**config.mk**
```make
export PLATFORM = asap7
export DESIGN_NAME = stonyman_scan_ctrl
export DESIGN_NICKNAME = d
export VERILOG_FILES = /design/src/rtl/stonyman_pkg.sv /design/src/rtl/raster_counter.sv /design/src/rtl/stonyman_scan_ctrl.sv
export SDC_FILE = /design/constraint.sdc
export NUM_CORES = 1
export LEC_CHECK = 0
export ABC_AREA = 1
export BUFFER_PORTS_ARGS = -buffer_cell BUFx4_ASAP7_75t_R
export CAP_MARGIN = 20
export CORE_MARGIN = 1.5
export CORE_UTILIZATION = 54
export CORNER = BC
export DETAILED_ROUTE_END_ITERATION = 10
export GPL_TIMING_DRIVEN = 0
export MAX_ROUTING_LAYER = M5
export PLACE_DENSITY = 0.81
export REMOVE_ABC_BUFFERS = 1
export SYNTH_ARGS = -nofsm -noshare
export SYNTH_HDL_FRONTEND = slang
export SYNTH_HIERARCHICAL = 1
export SYNTH_MINIMUM_KEEP_SIZE = 0
export SYNTH_SLANG_ARGS = --single-unit
export TNS_END_PERCENT = 30
```
**constraint.sdc**
```tcl
# times in ps, capacitances in fF
create_clock -name clk -period 310 [get_ports clk]
set_input_delay 46.5 -clock clk [delete_from_list [all_inputs] [get_ports clk]]
set_output_delay 46.5 -clock clk [all_outputs]
set_load 0.5 [all_outputs]
```
**src/rtl/stonyman_pkg.sv**
```systemverilog
// Shared constants and FSM state encoding for the Stonyman raster scan path.
package stonyman_pkg;

  localparam int ROWS  = 112;
  localparam int COLS  = 112;
  localparam int RC_W  = 7;
  localparam int CNT_W = 14;

  typedef enum logic [2:0] {
    S_IDLE   = 3'd0,
    S_SETTLE = 3'd1,
    S_CHECK  = 3'd2,
    S_REQ    = 3'd3,
    S_ADV    = 3'd4,
    S_DONE   = 3'd5
  } scan_state_t;

endpackage

```
**src/rtl/raster_counter.sv**
```systemverilog
// Row-major row/column counter with synchronous clear, advance and last-pixel flag.
module raster_counter #(
  parameter int ROWS = 112,
  parameter int COLS = 112,
  parameter int RC_W = 7
) (
  input  logic            clk,
  input  logic            reset_n,
  input  logic            clear,
  input  logic            advance,
  output logic [RC_W-1:0] row,
  output logic [RC_W-1:0] col,
  output logic            last
);

  always_ff @(posedge clk or negedge reset_n) begin
    if (!reset_n) begin
      row <= '0;
      col <= '0;
    end else if (clear) begin
      row <= '0;
      col <= '0;
    end else if (advance) begin
      if (col == RC_W'(COLS - 1)) begin
        col <= '0;
        row <= row + 1'b1;
      end else begin
        col <= col + 1'b1;
      end
    end
  end

  assign last = (row == RC_W'(ROWS - 1)) && (col == RC_W'(COLS - 1));

endmodule

```
**src/rtl/stonyman_scan_ctrl.sv**
```systemverilog
// Raster scan sequencer: walks the pixel array and requests captures for unmasked pixels.
// Build option STONYMAN_MASK_EN: when defined, is_valid gates requests; otherwise every pixel is requested.
module stonyman_scan_ctrl #(
  parameter int ROWS  = stonyman_pkg::ROWS,
  parameter int COLS  = stonyman_pkg::COLS,
  parameter int RC_W  = stonyman_pkg::RC_W,
  parameter int CNT_W = stonyman_pkg::CNT_W
) (
  input  logic             clk,
  input  logic             reset_n,
  input  logic             start,
  input  logic             abort,
  output logic [RC_W-1:0]  current_row,
  output logic [RC_W-1:0]  current_col,
  input  logic             is_valid,
  output logic             px_req,
  input  logic             px_ack,
  output logic             busy,
  output logic             frame_done,
  output logic [CNT_W-1:0] px_count
);
  import stonyman_pkg::*;

  // state | meaning
  // IDLE   | waiting for start
  // SETTLE | mask lookup resolving for the new coordinate
  // CHECK  | sample the mask verdict
  // REQ    | capture request outstanding until px_ack
  // ADV    | step to next pixel or finish
  // DONE   | frame complete pulse
  localparam logic [2:0] ST_IDLE   = S_IDLE;
  localparam logic [2:0] ST_SETTLE = S_SETTLE;
  localparam logic [2:0] ST_CHECK  = S_CHECK;
  localparam logic [2:0] ST_REQ    = S_REQ;
  localparam logic [2:0] ST_ADV    = S_ADV;
  localparam logic [2:0] ST_DONE   = S_DONE;

  logic [2:0] state, nxt;
  logic       clear, advance, inc, count_clr, last, valid;

`ifdef STONYMAN_MASK_EN
  assign valid = is_valid;
`else
  logic unused_is_valid;
  assign unused_is_valid = is_valid;
  assign valid = 1'b1;
`endif

  raster_counter #(
    .ROWS (ROWS),
    .COLS (COLS),
    .RC_W (RC_W)
  ) u_raster (
    .clk     (clk),
    .reset_n (reset_n),
    .clear   (clear),
    .advance (advance),
    .row     (current_row),
    .col     (current_col),
    .last    (last)
  );

  assign count_clr = (state == ST_IDLE) && start && !abort;

  always_comb begin
    nxt     = state;
    clear   = 1'b0;
    advance = 1'b0;
    inc     = 1'b0;
    case (state)
      ST_IDLE:   if (start && !abort) begin
                   nxt   = ST_SETTLE;
                   clear = 1'b1;
                 end
      ST_SETTLE: nxt = ST_CHECK;
      ST_CHECK:  nxt = valid ? ST_REQ : ST_ADV;
      ST_REQ:    if (px_ack) begin
                   nxt = ST_ADV;
                   inc = 1'b1;
                 end
      ST_ADV:    if (last) begin
                   nxt = ST_DONE;
                 end else begin
                   nxt     = ST_SETTLE;
                   advance = 1'b1;
                 end
      ST_DONE:   begin
                   nxt   = ST_IDLE;
                   clear = 1'b1;
                 end
      default:   nxt = ST_IDLE;
    endcase
    // Abort overrides everything, including an ack landing in the same cycle.
    if (abort && (state != ST_IDLE)) begin
      nxt     = ST_IDLE;
      clear   = 1'b1;
      advance = 1'b0;
      inc     = 1'b0;
    end
  end

  always_ff @(posedge clk or negedge reset_n) begin
    if (!reset_n) begin
      state      <= ST_IDLE;
      px_req     <= 1'b0;
      busy       <= 1'b0;
      frame_done <= 1'b0;
      px_count   <= '0;
    end else begin
      state      <= nxt;
      px_req     <= (nxt == ST_REQ);
      busy       <= (nxt != ST_IDLE);
      frame_done <= (nxt == ST_DONE);
      if (count_clr) begin
        px_count <= '0;
      end else if (inc && (px_count != {CNT_W{1'b1}})) begin
        px_count <= px_count + 1'b1;
      end
    end
  end

endmodule

```
# Word-level counts from Yosys, hierarchy flattened
# Index checks and enable logic that the tools add are counted.
totals:
  register_bits: 34
op_classes:
  add_sub_neg: 3
  muxes: 22
  n_reduce_logical: 14
  n_eq_ne: 10
op_table:
  columns: ["op", "count"]
  rows:
  - ["$mux W7", 6]
  - ["$mux W14", 2]
  - ["$pmux W3 S5", 1]
  - ["$add A14 B1 Y14 const B", 1]
  - ["$add A7 B1 Y7 const B", 2]
  - ["$eq A7 B7 Y1 const B", 2]
  - ["$ne A14 B14 Y1 const B", 1]
  - ["$mux W3", 4]
  - ["$eq A3 B2 Y1 const B", 3]
  - ["$eq A3 B3 Y1 const B", 3]
  - ["$mux W1", 8]
  - ["$logic_and A1 B1 Y1", 6]
  - ["$reduce_bool A2 Y1", 3]
  - ["$reduce_bool A3 Y1", 2]
  - ["$eq A3 B1 Y1 const B", 1]
  - ["$logic_not A3 Y1", 1]
  - ["$pmux W1 S2", 1]
  - ["$reduce_and A2 Y1", 1]
  - ["$logic_not A1 Y1", 1]

# Longest topological paths before layout
# Gate-level depths: netlist of run 1.
logic_depth:
  word_depth: 7
  mapped_depth: 11

# Modules after synthesis
# Netlist of run 1, hierarchy kept.
modules_own_cells:
  columns: ["mod", "area_per_inst_um2", "seq_area_each_um2", "n_inst", "cells_per_inst"]
  rows:
  - ["stonyman_scan_ctrl", 18.808, 7.582, 1, 142]
  - ["raster_counter", 14.682, 5.307, 1, 111]

# Least setup slack after synthesis of run 1
# OpenSTA, ideal clock, no wires.
synth_path:
  path_type: "reg2reg"
  from: "reg state[2]"
  to: "reg u_raster.row[1]"
  setup_ps: 15.4
  n_path_buf: 2
  arrival_ps: 247.6
  stages_incl_launch_ff: 12
  required_ps: 294.6
  slack_ps: 47.0
  cell_sequence: "DFFASRHQNx1 > INVx2 > NOR2x1 > AND3x1 > BUFx3 > AO221x1 > BUFx6f > NOR2x1 > INVx2 > NAND2x2 > INVx4 > OAI21x1"
synth_via:
  elab_chain_len: 5
synth_rtl:
  columns: ["item", "line", "text"]
  rows:
  - ["start, declared", "stonyman_scan_ctrl.sv:38", "logic [2:0] state, nxt;"]
  - ["start signal, assigned", "stonyman_scan_ctrl.sv:110", "state <= nxt;"]
  - ["$eq A3 B3 Y1 (tied with other cells)", "stonyman_scan_ctrl.sv:70", "case (state)"]
  - ["$pmux W1 S2 / $logic_and A1 B1 Y1 (equally long branches)", "stonyman_scan_ctrl.sv:70, stonyman_scan_ctrl.sv:94", null]
  - ["$mux W1 *", "stonyman_scan_ctrl.sv:94", "if (abort && (state != ST_IDLE)) begin"]
  - ["named net clear", "stonyman_scan_ctrl.sv:39", "logic clear, advance, inc, count_clr, last, valid;"]
  - ["$reduce_bool A2 Y1 (no line)", null, null]
  - ["$reduce_and A2 Y1 (no line)", null, null]
  - ["end signal, assigned", "raster_counter.sv:26", "row <= row + 1'b1;"]
  - ["end, declared", "raster_counter.sv:11", "output logic [RC_W-1:0] row,"]
# The timed path passes the listed nets; every way through them passes the cells marked *.
# A chain may end at the register's enable or synchronous reset.

# Worst setup path after layout of run 1
# Ends and elaborated chain as after synthesis.

==> reports/summary.log, run 1 <==
qor: routing.route.layer.m2.wl 215 um
qor: place.place_area 39.7 sq um
qor: logic_synthesis.cells_after_synth 253
qor: routing.wl 572 um
qor: logic_synthesis.ys_top_cells_by_area DFFASRHQNx1 38%, NAND2x1 8.1%, OAI21x1 7.3%
qor: layout.fillerInstances 347
qor: clock_tree.cts_hold_bufs 0
qor: place.gp_congestion 0.554
qor: timing.final_setup_fails 0
qor: timing.hold_viol 0
qor: timing.slew_viol_final 0
qor: global_routing.first_global_vias 2,223
qor: clock_tree.max-clock-path-buffers 2
qor: routing.drt_first_pass_iters 4
qor: place.port_buffers 35
qor: floorplanning.io-pin-count 37
qor: hold_path.hp-class input port to async pin
qor: logic_synthesis.netlist_area 33.5 sq um
qor: routing.m4_length 35 um
qor: timing.setup_tns 0 ps
qor: worst_setup_path.peak_fanout_along_the_critical_path 10
qor: routing.drtAntennaViolNets 0
qor: layout.num-nets-final 329
qor: place.hpwl_reported_at_the_end_of_detailed_placement 454 um
qor: logic_synthesis.yosys.area.top_type_share 38.5%
qor: clock_tree.cts_made_buffers 5
qor: pwr.powerDensity 17,100 nW/um^2
qor: clock_tree.clock_latency 38 ps
qor: floorplanning.die_y 10.9 um
qor: clock_tree.postCtsSetupBuffers 0
qor: floorplanning.die_area 118 sq um
qor: global_routing.global_route.overflow_total 0
qor: timing.achievable-frequency 3.37 GHz
qor: pwr.leakagePower 20.4 nW
qor: layout.insertedDiodeCount 0
qor: worst_setup_path.worstSetupStartpointType flip-flop
qor: layout.layout_commonest_cell INVx1
qor: logic_synthesis.ys_async_sr_fraction 100%
qor: worst_setup_path.worst-endpoint-required 334 ps
qor: timing.rsz0062_at_grt no
qor: floorplanning.placement_rows 28
qor: routing.vias 2,278
qor: timing.final_min_period_over_clock_period 95.7%
qor: routing.detailed_route_drc_error_count 0
qor: logic_synthesis.yosys_warnings 33
qor: global_routing.grt_start_max_net_pins 35
qor: logic_synthesis.ys_types 30
qor: logic_synthesis.synth_largest_area_cell DFFASRHQNx1
qor: worst_setup_path.critPathCaptureType flip-flop
qor: place.pre_cts_slack 2.28 ps
qor: logic_synthesis.synth_seq_cells 34
qor: status.status complete, no violations
qor: floorplanning.start_util 56.6%
qor: timing.finalWorstPathRequiredPeriod 297 ps
qor: clock_tree.cts_tree done
qor: clock_tree.cts_root_buffer BUFx2
qor: timing.relSlewSlack 72.9%
qor: routing.drt_first_iter_violations 51
qor: global_routing.track_usage 8.02%
qor: worst_setup_path.critPathKind flip-flop to flip-flop
qor: layout.final_cell_mix 47 x INVx1, 35 x BUFx4, 34 x DFFASRHQNx1, 34 x TIEHIx1, 31 x NAND2x1
qor: timing.timing_worst_slew_pin_value 86.6 ps
qor: routing.detailroute.wirelength.m3 297 um
qor: pwr.max-vdd-ir-drop 0.00415 V
qor: worst_setup_path.critPathArrivalTime 321 ps
qor: clock_tree.numClockSinks 34
qor: clock_tree.clkSlewWorstSetupHoldPaths 23 ps
qor: clock_tree.ctsResizeCount 1
qor: layout.final_cell_area 40.6 sq um
qor: logic_synthesis.syn_avg_cell_area 0.132 sq um
qor: flow_run.cap_violations 0
qor: timing.worst_slack 13.2 ps
qor: layout.area_delta_synth_final 21.2%
qor: logic_synthesis.synthFlopType DFFASRHQNx1
qor: layout.finish.utilization 68.5%
qor: routing.avgViaCountPerCell 5.99
qor: routing.post_drt_wl_per_cell 1.51 um
qor: global_routing.grt_first_pass_wirelength 980 um
qor: clock_tree.htree_num_levels 2
qor: layout.drive_gt1_share 25.6%
qor: floorplanning.fp.dieW 10.9 um
qor: timing.clock-skew-final 3.18 ps
qor: floorplanning.design.core.area 59.2 sq um
qor: logic_synthesis.synth.yosys.seq_area_share 38.5%
## layer usage
metal / part of all wire (%) / global-route usage [%] / up-vias
M6: 0 / - / 0
M1: - / - / 885
M2: 38 / 13.5 / 1272
M3: 52 / 12.6 / 93
M4: 6.1 / 1.60 / 28
M5: 4.0 / 2.33 / 0
M7: 0 / - / -
## synth_stat cells (2+ instances only)
| cell | count |
|---|---|
| AND2x2 | 4 |
| AND3x1 | 9 |
| AND4x1 | 3 |
| AO21x1 | 6 |
| AOI21x1 | 17 |
| BUFx2 | 2 |
| DFFASRHQNx1 | 34 |
| INVx1 | 47 |
| INVx2 | 4 |
| INVx4 | 2 |
| NAND2x1 | 31 |
| NAND2x2 | 5 |
| NAND3x1 | 6 |
| NOR2x1 | 26 |
| NOR2x2 | 7 |
| NOR3x1 | 3 |
| OA21x2 | 2 |
| OAI21x1 | 21 |
| OR3x1 | 3 |
| TIEHIx1 | 2 |
| XOR2x2 | 10 |
## critical path, stage by stage (launching register included)
cell and delay [ps]:
DFFASRHQNx1 54, INVx2 16, NOR2x1 19, AND3x2 31
AO221x1 47, NOR2x1 33, INVx2 29, NAND2x2 24
INVx4 12, OAI21x1 10
## cell families (layout without fill, tap and decap cells)
group,after synthesis,in the layout,synth area share [%]
AOI/OAI and AO/OA,49,49,16.7
xor gates and xnor gates,10,10,4.79
adders and majority gates,1,1,0.392
buffers and inverters,58,97,8.71
DFF,34,34,38.5
other,2,34,0.261
and+or+nand+nor,99,99,30.6
## stage by stage
stage | hold slack (ps) | total power, mW | cells
floorplan | 29.6 | 0.490 | 281
global placement | 41.2 | 0.578 | 372
detailed placement | 41.0 | 0.582 | 372
CTS | 17.4 | 0.698 | 380
global route | 15.6 | 0.721 | 380
finish | 14.5 | 0.693 | 380
## power breakdown
part	internal, mW	switching [mW]
sequential	0.174	0.0464
combinational	0.149	0.205
clock	0.0619	0.0555
## path summary, 6_finish.rpt
kind / slack (ps) / depth (start not counted) / from / endpoint
max: 13 / 9 / state[2]$_DFF_PN0_ / u_raster/row[1]$_DFFE_PN0P_
min: 15 / 1 / reset_n / u_raster/row[3]$_DFFE_PN0P_
max reg2reg: 13 / 9 / state[2]$_DFF_PN0_ / u_raster/row[1]$_DFFE_PN0P_
min reg2reg: 42 / 1 / px_count[2]$_DFFE_PN0P_ / px_count[2]$_DFFE_PN0P_
max in group asynchronous: 273 / 1 / reset_n / px_count[13]$_DFFE_PN0P_
min in group clk: 36 / 3 / abort / frame_done$_DFF_PN0_
## flip-flops by register name, summed over array words and instances (netlist names)
register      cells
u_raster/row      7
px_req            1
state             3
u_raster/col      7
busy              1
px_count         14
frame_done        1
## final cells by class
cell class	count	area, sq um	area share [%]
tap	56	1.63	4.02
multi-input combinational	159	17.6	43.4
timing repair buffer	35	3.57	8.80
sequential	34	12.9	31.8
tie	34	1.49	3.67
clock buffer	8	0.846	2.08
inverter	54	2.54	6.25
No activity file was read; power rests on OpenSTA's default activity.
==> run 2, diff against run 1 <==
Clock period 310 ps to 330 ps, I/O delays scaled along.
==> reports/summary.log, run 2 (synthesis results as in run 1) <==
qor: routing.wl 571 um [-0.17%]
qor: worst_setup_path.worst-endpoint-required 354 ps [+20 ps]
qor: layout.num-nets-final 329 [unchanged]
qor: layout.largest_register px_count
qor: timing.relSlewSlack 72.8% [-0.090 points]
qor: clock_tree.numClockSinks 34 [unchanged]
qor: timing.clock-skew-final 2.99 ps [-0.186 ps]
qor: clock_tree.cts_made_buffers 5 [unchanged]
qor: floorplanning.fp.dieW 10.9 um [unchanged]
qor: routing.drtAntennaViolNets 0 [unchanged]
qor: worst_setup_path.reg2reg_setup_slack 15 ps [+2 ps]
qor: layout.finish.utilization 68.5% [about the same]
qor: floorplanning.placement_rows 28 [unchanged]
qor: worst_setup_path.critPathArrivalTime 339 ps [+18 ps]
qor: worst_setup_path.peak_fanout_along_the_critical_path 10 [unchanged]
qor: timing.final_setup_fails 0 [unchanged]
qor: global_routing.track_usage 8.01% [-0.015 points]
qor: pwr.max-vdd-ir-drop 0.00389 V [-6.2%]
qor: flow_run.cap_violations 0 [unchanged]
qor: routing.vias 2,273 [-0.22%]
qor: clock_tree.cts_hold_bufs 0 [unchanged]
qor: clock_tree.htree_num_levels 2 [unchanged]
qor: layout.area_delta_synth_final 21.1% [about the same]
qor: timing.hold_viol 0 [unchanged]
qor: clock_tree.cts_root_buffer BUFx2
qor: place.gp_congestion 0.554 [unchanged]
qor: timing.achievable-frequency 3.18 GHz [-5.7%]
qor: timing.timing_worst_slew_pin_value 86.9 ps [+0.289 ps]
qor: global_routing.grt_first_pass_wirelength 977 um [-0.31%]
qor: status.status complete, no violations
qor: pwr.leakagePower 20.4 nW [-0.12%]
qor: clock_tree.clock_latency 38 ps [about the same]
qor: pwr.net-switching-power 0.288 mW [-6.1%]
qor: worst_setup_path.critPathKind flip-flop to flip-flop
qor: timing.finalWorstPathRequiredPeriod 315 ps [+17.9 ps]
qor: timing.rsz0062_at_grt no
qor: layout.layout_commonest_cell INVx1
qor: pwr.powerDensity 16,000 nW/um^2 [-6.0%]
qor: global_routing.global_route.overflow_total 0 [unchanged]
qor: pwr.power_frac_clock 17.0% [about the same]
qor: routing.drt_first_pass_iters 4 [unchanged]
qor: hold_path.hp-class input port to async pin
qor: place.port_buffers 35 [unchanged]
qor: worst_setup_path.critPathCaptureType flip-flop
qor: layout.largest_registers px_count x14, u_raster/col x7, u_raster/row x7
qor: layout.largest_reg_flops 14 [unchanged]
qor: global_routing.first_global_vias 2,216 [-0.31%]
qor: routing.drt_first_iter_violations 41 [-20%]
qor: routing.detailed_route_drc_error_count 0 [unchanged]
qor: clock_tree.ctsResizeCount 0 [-1]
qor: floorplanning.die_area 118 sq um [unchanged]
qor: routing.avgViaCountPerCell 5.98 [-0.22%]
qor: layout.drive_gt1_share 25.3% [-0.31 points]
qor: floorplanning.die_y 10.9 um [unchanged]
qor: layout.insertedDiodeCount 0 [unchanged]
qor: pwr.design_internal_power 0.362 mW [-6.0%]
qor: pwr.swShare 44.3% [about the same]
qor: pwr.p_comb_share 51.2% [about the same]
qor: floorplanning.design.core.area 59.2 sq um [unchanged]
qor: floorplanning.start_util 56.6% [unchanged]
qor: clock_tree.clkSlewWorstSetupHoldPaths 23 ps [about the same]
qor: floorplanning.io-pin-count 37 [unchanged]
qor: worst_setup_path.worstSetupStartpointType flip-flop
qor: layout.final_cell_mix 47 x INVx1, 35 x BUFx4, 34 x DFFASRHQNx1, 34 x TIEHIx1, 31 x NAND2x1
qor: timing.slew_viol_final 0 [unchanged]
qor: routing.post_drt_wl_per_cell 1.50 um [-0.17%]
qor: global_routing.grt_start_max_net_pins 35 [unchanged]
qor: clock_tree.max-clock-path-buffers 2 [unchanged]
qor: pwr.p_total 0.651 mW [-6.1%]
qor: pwr.seq_power_share 31.9% [about the same]
qor: timing.setup_tns 0 ps [unchanged]
qor: clock_tree.postCtsSetupBuffers 0 [unchanged]
qor: place.hpwl_reported_at_the_end_of_detailed_placement 454 um [unchanged]
qor: timing.final_min_period_over_clock_period 95.4% [-0.37 points]
qor: clock_tree.cts_tree done
## run 2: cell count changes in the layout (fill, tap and decap cells not counted)
cell,change
AND3x1,+1
AND3x2,-1
## run 2: routing by layer
layer,vias up,track usage (%),wire (um)
M7,-,-,0
M3,95,12.6,297
M4,28,1.60,37
M5,0,2.33,23
M2,1265,13.4,212
M1,885,-,-
M6,0,-,0
## run 2: worst max-delay path, stage by stage (launching register included)
cell	delay, ps
DFFASRHQNx1	54
INVx2	16
NOR2x1	18
AND3x1	44
AO221x1	52
INVx4	20
OAI21x1	38
NAND2x2	27
INVx4	12
OAI21x1	10
## run 2: worst paths after layout
| path | from | cells after the start | end |
|---|---|---|---|
| worst max-delay path | state[2]$_DFF_PN0_ | 9 | u_raster/row[1]$_DFFE_PN0P_ |
| worst min-delay path | reset_n | 1 | u_raster/row[3]$_DFFE_PN0P_ |
| worst max register to register | state[2]$_DFF_PN0_ | 9 | u_raster/row[1]$_DFFE_PN0P_ |
| worst min register to register | px_count[2]$_DFFE_PN0P_ | 1 | px_count[2]$_DFFE_PN0P_ |
| max in group asynchronous | reset_n | 1 | px_count[13]$_DFFE_PN0P_ |
| min in group clk | abort | 3 | frame_done$_DFF_PN0_ |
## run 2: power by group through the flow
| stage | combinational (mW) | sequential (mW) | clock (mW) |
|---|---|---|---|
| floorplan | 0.253 | 0.207 | 0 |
| global placement | 0.332 | 0.211 | 0 |
| detailed placement | 0.335 | 0.212 | 0 |
| CTS | 0.336 | 0.208 | 0.112 |
| global route | 0.350 | 0.211 | 0.116 |
| finish | 0.333 | 0.207 | 0.110 |
## run 2: layout make-up
class                           instances  area (sq um)
Timing Repair Buffer                   35          3.57
Multi-Input combinational cell        159          17.6
Fill cell                             347          18.6
Inverter                               54          2.54
Sequential cell                        34          12.9
Clock buffer                            8         0.846
Tap cell                               56          1.63
Tie cell                               34          1.49
## run 2: metrics by stage
stage | cells | cell area, sq um | setup slack [ps] | hold slack, ps
finish | 380 | 40.6 | 15.3 | 17.6
global route | 380 | 40.6 | 8.06 | 18.6
CTS | 380 | 40.6 | 17.8 | 20.4
detailed placement | 372 | 39.7 | 22.3 | 41.0
global placement | 372 | 39.7 | 23.0 | 41.2
floorplan | 281 | 34.5 | 51.1 | 32.6
==> run 3, diff against run 2 <==
Settings changed: ABC_AREA 1 to unset, PLACE_DENSITY 0.81 to 0.82.
==> reports/summary.log, run 3 <==
qor: logic_synthesis.yosys_warnings 33 [unchanged]
qor: worst_setup_path.critical-path-top-delay-family simple AND/OR/NAND/NOR gates
qor: routing.vias 1,960 [-14%]
qor: global_routing.grt_start_max_net_pins 35 [unchanged]
qor: floorplanning.io-pin-count 37 [unchanged]
qor: layout.largest_register px_count
qor: layout.final_cell_mix 39 x INVx1, 35 x BUFx4, 34 x DFFASRHQNx1, 34 x TIEHIx1, 13 x OR3x1
qor: timing.final_min_period_over_clock_period 93.2% [-2.2 points]
qor: floorplanning.placement_rows 26 [-7.1%]
qor: clock_tree.postCtsSetupBuffers 0 [unchanged]
qor: timing.clock-skew-final 3.70 ps [+0.703 ps]
qor: clock_tree.cts_hold_bufs 0 [unchanged]
qor: global_routing.grt_first_pass_wirelength 855 um [-12%]
qor: clock_tree.clkSlewWorstSetupHoldPaths 22 ps [about the same]
qor: routing.detailed_route_drc_error_count 0 [unchanged]
qor: clock_tree.cts_tree done
qor: timing.setup_tns 0 ps [unchanged]
qor: floorplanning.design.core.area 50.4 sq um [-15%]
qor: place.gp_congestion 0.613 [+11%]
qor: timing.timing_worst_slew_pin_value 66.6 ps [-20.3 ps]
qor: routing.wl 507 um [-11%]
qor: worst_setup_path.critical-path-max-stage-delay 62 ps [+8 ps]
qor: timing.slew_viol_final 0 [unchanged]
qor: pwr.powerDensity 5890 nW/um^2 [-63%]
qor: logic_synthesis.ys_async_sr_fraction 100% [unchanged]
qor: logic_synthesis.synth_largest_area_cell DFFASRHQNx1
qor: timing.relSlewSlack 79.2% [+6.3 points]
qor: timing.rsz0062_at_grt no
qor: timing.achievable-frequency 3.25 GHz [+2.3%]
qor: place.pre_cts_slack 27.9 ps [+5.64 ps]
qor: place.hpwl_reported_at_the_end_of_detailed_placement 395 um [-13%]
qor: worst_setup_path.critPathKind flip-flop to flip-flop
qor: layout.insertedDiodeCount 0 [unchanged]
qor: layout.num-nets-final 274 [-17%]
qor: logic_synthesis.synth_seq_cells 34 [unchanged]
qor: routing.drt_first_iter_violations 46 [+12%]
qor: timing.worst_slack 22.4 ps [+7.11 ps]
qor: routing.avgViaCountPerCell 6.13 [+2.4%]
qor: floorplanning.die_y 10.2 um [-6.1%]
qor: worst_setup_path.peak_fanout_along_the_critical_path 7 [-3]
qor: clock_tree.cts_root_buffer BUFx2
qor: worst_setup_path.critPathCaptureType flip-flop
qor: clock_tree.max-clock-path-buffers 2 [unchanged]
qor: status.status complete, no violations
qor: timing.timing.hold.ws 18.5 ps [+0.957 ps]
qor: pwr.max-vdd-ir-drop 0.00152 V [-61%]
qor: worst_setup_path.critical-path-slowest-cell DFFASRHQNx1
qor: global_routing.track_usage 8.39% [+0.38 points]
qor: logic_synthesis.most_frequent_cell_after_synthesis INVx1
qor: flow_run.cap_violations 0 [unchanged]
qor: logic_synthesis.ys_types 35 [+17%]
qor: worst_setup_path.cp.buffers_inverters 2 [-1]
qor: logic_synthesis.netlist_area 28.1 sq um [-16%]
qor: layout.final_cell_area 34.5 sq um [-15%]
qor: place.port_buffers 35 [unchanged]
qor: routing.drt_first_pass_iters 2 [-2]
qor: place.place_area 33.9 sq um [-15%]
qor: logic_synthesis.yosys.area.top_type_share 45.9% [+7.5 points]
qor: clock_tree.clock_latency 37 ps [about the same]
qor: layout.area_delta_synth_final 22.8%
qor: global_routing.first_global_vias 1,907 [-14%]
qor: clock_tree.numClockSinks 34 [unchanged]
qor: routing.post_drt_wl_per_cell 1.58 um [+5.4%]
qor: logic_synthesis.synth_top_cells_by_count 39 x INVx1, 34 x DFFASRHQNx1, 13 x OR3x1
qor: clock_tree.cts_made_buffers 5 [unchanged]
qor: logic_synthesis.synthFlopType DFFASRHQNx1
qor: floorplanning.die_area 104 sq um [-12%]
qor: routing.drtAntennaViolNets 0 [unchanged]
qor: layout.drive_gt1_share 34.0% [+8.6 points]
qor: logic_synthesis.cells_after_synth 201 [-21%]
qor: worst_setup_path.critPathArrivalTime 334 ps [-5 ps]
qor: floorplanning.fp.dieW 10.2 um [-6.1%]
qor: logic_synthesis.synth.yosys.seq_area_share 45.9% [+7.5 points]
qor: layout.largest_registers px_count x14, u_raster/col x7, u_raster/row x7
qor: clock_tree.htree_num_levels 2 [unchanged]
qor: worst_setup_path.critical_path_cell_list OR4x2 -> OR3x1 -> OR5x1 -> INVx2 -> OR4x1 -> INVx1 -> NAND2x1 -> OR3x1 -> OR4x1 -> AND3x2
qor: layout.largest_reg_flops 14 [unchanged]
qor: logic_synthesis.ys_top_cells_by_area DFFASRHQNx1 46%, INVx1 6.1%, OR3x1 4.1%
qor: layout.layout_commonest_cell INVx1
qor: floorplanning.start_util 55.6% [-0.94 points]
qor: worst_setup_path.worst-endpoint-required 357 ps [+3 ps]
qor: timing.final_setup_fails 0 [unchanged]
qor: hold_path.hp-class input port to async pin
qor: logic_synthesis.syn_avg_cell_area 0.140 sq um [+5.4%]
qor: global_routing.global_route.overflow_total 0 [unchanged]
qor: pwr.leakagePower 17.7 nW [-13%]
qor: worst_setup_path.worstSetupStartpointType flip-flop
qor: timing.finalWorstPathRequiredPeriod 308 ps [-7.11 ps]
qor: clock_tree.ctsResizeCount 0 [unchanged]
qor: pwr.p_total 0.203 mW [-69%]
qor: timing.hold_viol 0 [unchanged]
-- run 3: cell count changes after synthesis, moves of 6 or more --
cell	delta
AOI21x1	-13
INVx1	-8
XOR2x2	-10
NOR2x2	-7
XNOR2x2	+6
OR3x1	+10
OAI21x1	-12
OA211x2	+6
NAND2x1	-25
NOR2x1	-20
-- run 3: through the flow --
stage | utilization [%] | instances
after floorplan | - | 226
after global placement | 67.3 | 313
after detailed placement | 67.3 | 313
after CTS | 68.3 | 320
after global routing | 68.3 | 320
final | 68.3 | 320
-- run 3: layer usage --
metal	wire length (um)	GRT usage (%)
M6	0	-
M7	0	-
M4	36	2.51
M3	251	13.0
M5	23	2.31
M2	196	13.6
-- run 3: path summary, 6_finish.rpt --
path / startpoint / endpoint / slack, ps / cells past startpoint
worst max-delay path: u_raster/row[0]$_DFFE_PN0P_ / u_raster/row[5]$_DFFE_PN0P_ / 22 / 10
worst min register to register: px_count[13]$_DFFE_PN0P_ / px_count[13]$_DFFE_PN0P_ / 43 / 1
worst min-delay path: reset_n / px_count[10]$_DFFE_PN0P_ / 19 / 1
min in group clk: abort / frame_done$_DFF_PN0_ / 40 / 3
worst max register to register: u_raster/row[0]$_DFFE_PN0P_ / u_raster/row[5]$_DFFE_PN0P_ / 22 / 10
max in group asynchronous: reset_n / px_count[13]$_DFFE_PN0P_ / 291 / 1
-- run 3: kinds of logic after synthesis --
family                 after synthesis  share of synthesized area (%)
AO/OA/AOI/OAI                       37                           14.3
XOR/XNOR                             6                           3.43
buffers and inverters               48                           8.63
flip-flops                          34                           45.9
other                                2                          0.312
AND/OR/NAND/NOR                     74                           27.4
-- run 3: layout make-up --
class / instances / area [sq um]
fill: 285 / 16.0
multi-input combinational: 117 / 12.7
sequential: 34 / 12.9
timing repair buffer: 35 / 3.57
tie: 34 / 1.49
inverter: 41 / 1.82
clock buffer: 7 / 0.510
tap: 52 / 1.52
-- run 3: power by group --
| group | leakage, nW | total, mW | switching [mW] | internal (mW) |
|---|---|---|---|---|
| registers | 3.41 | 0.0931 | 0.00325 | 0.0899 |
| logic | 14.0 | 0.0329 | 0.0204 | 0.0125 |
| clock network | 0.304 | 0.0769 | 0.0487 | 0.0282 |
| total | 17.7 | 0.203 | 0.0724 | 0.131 |
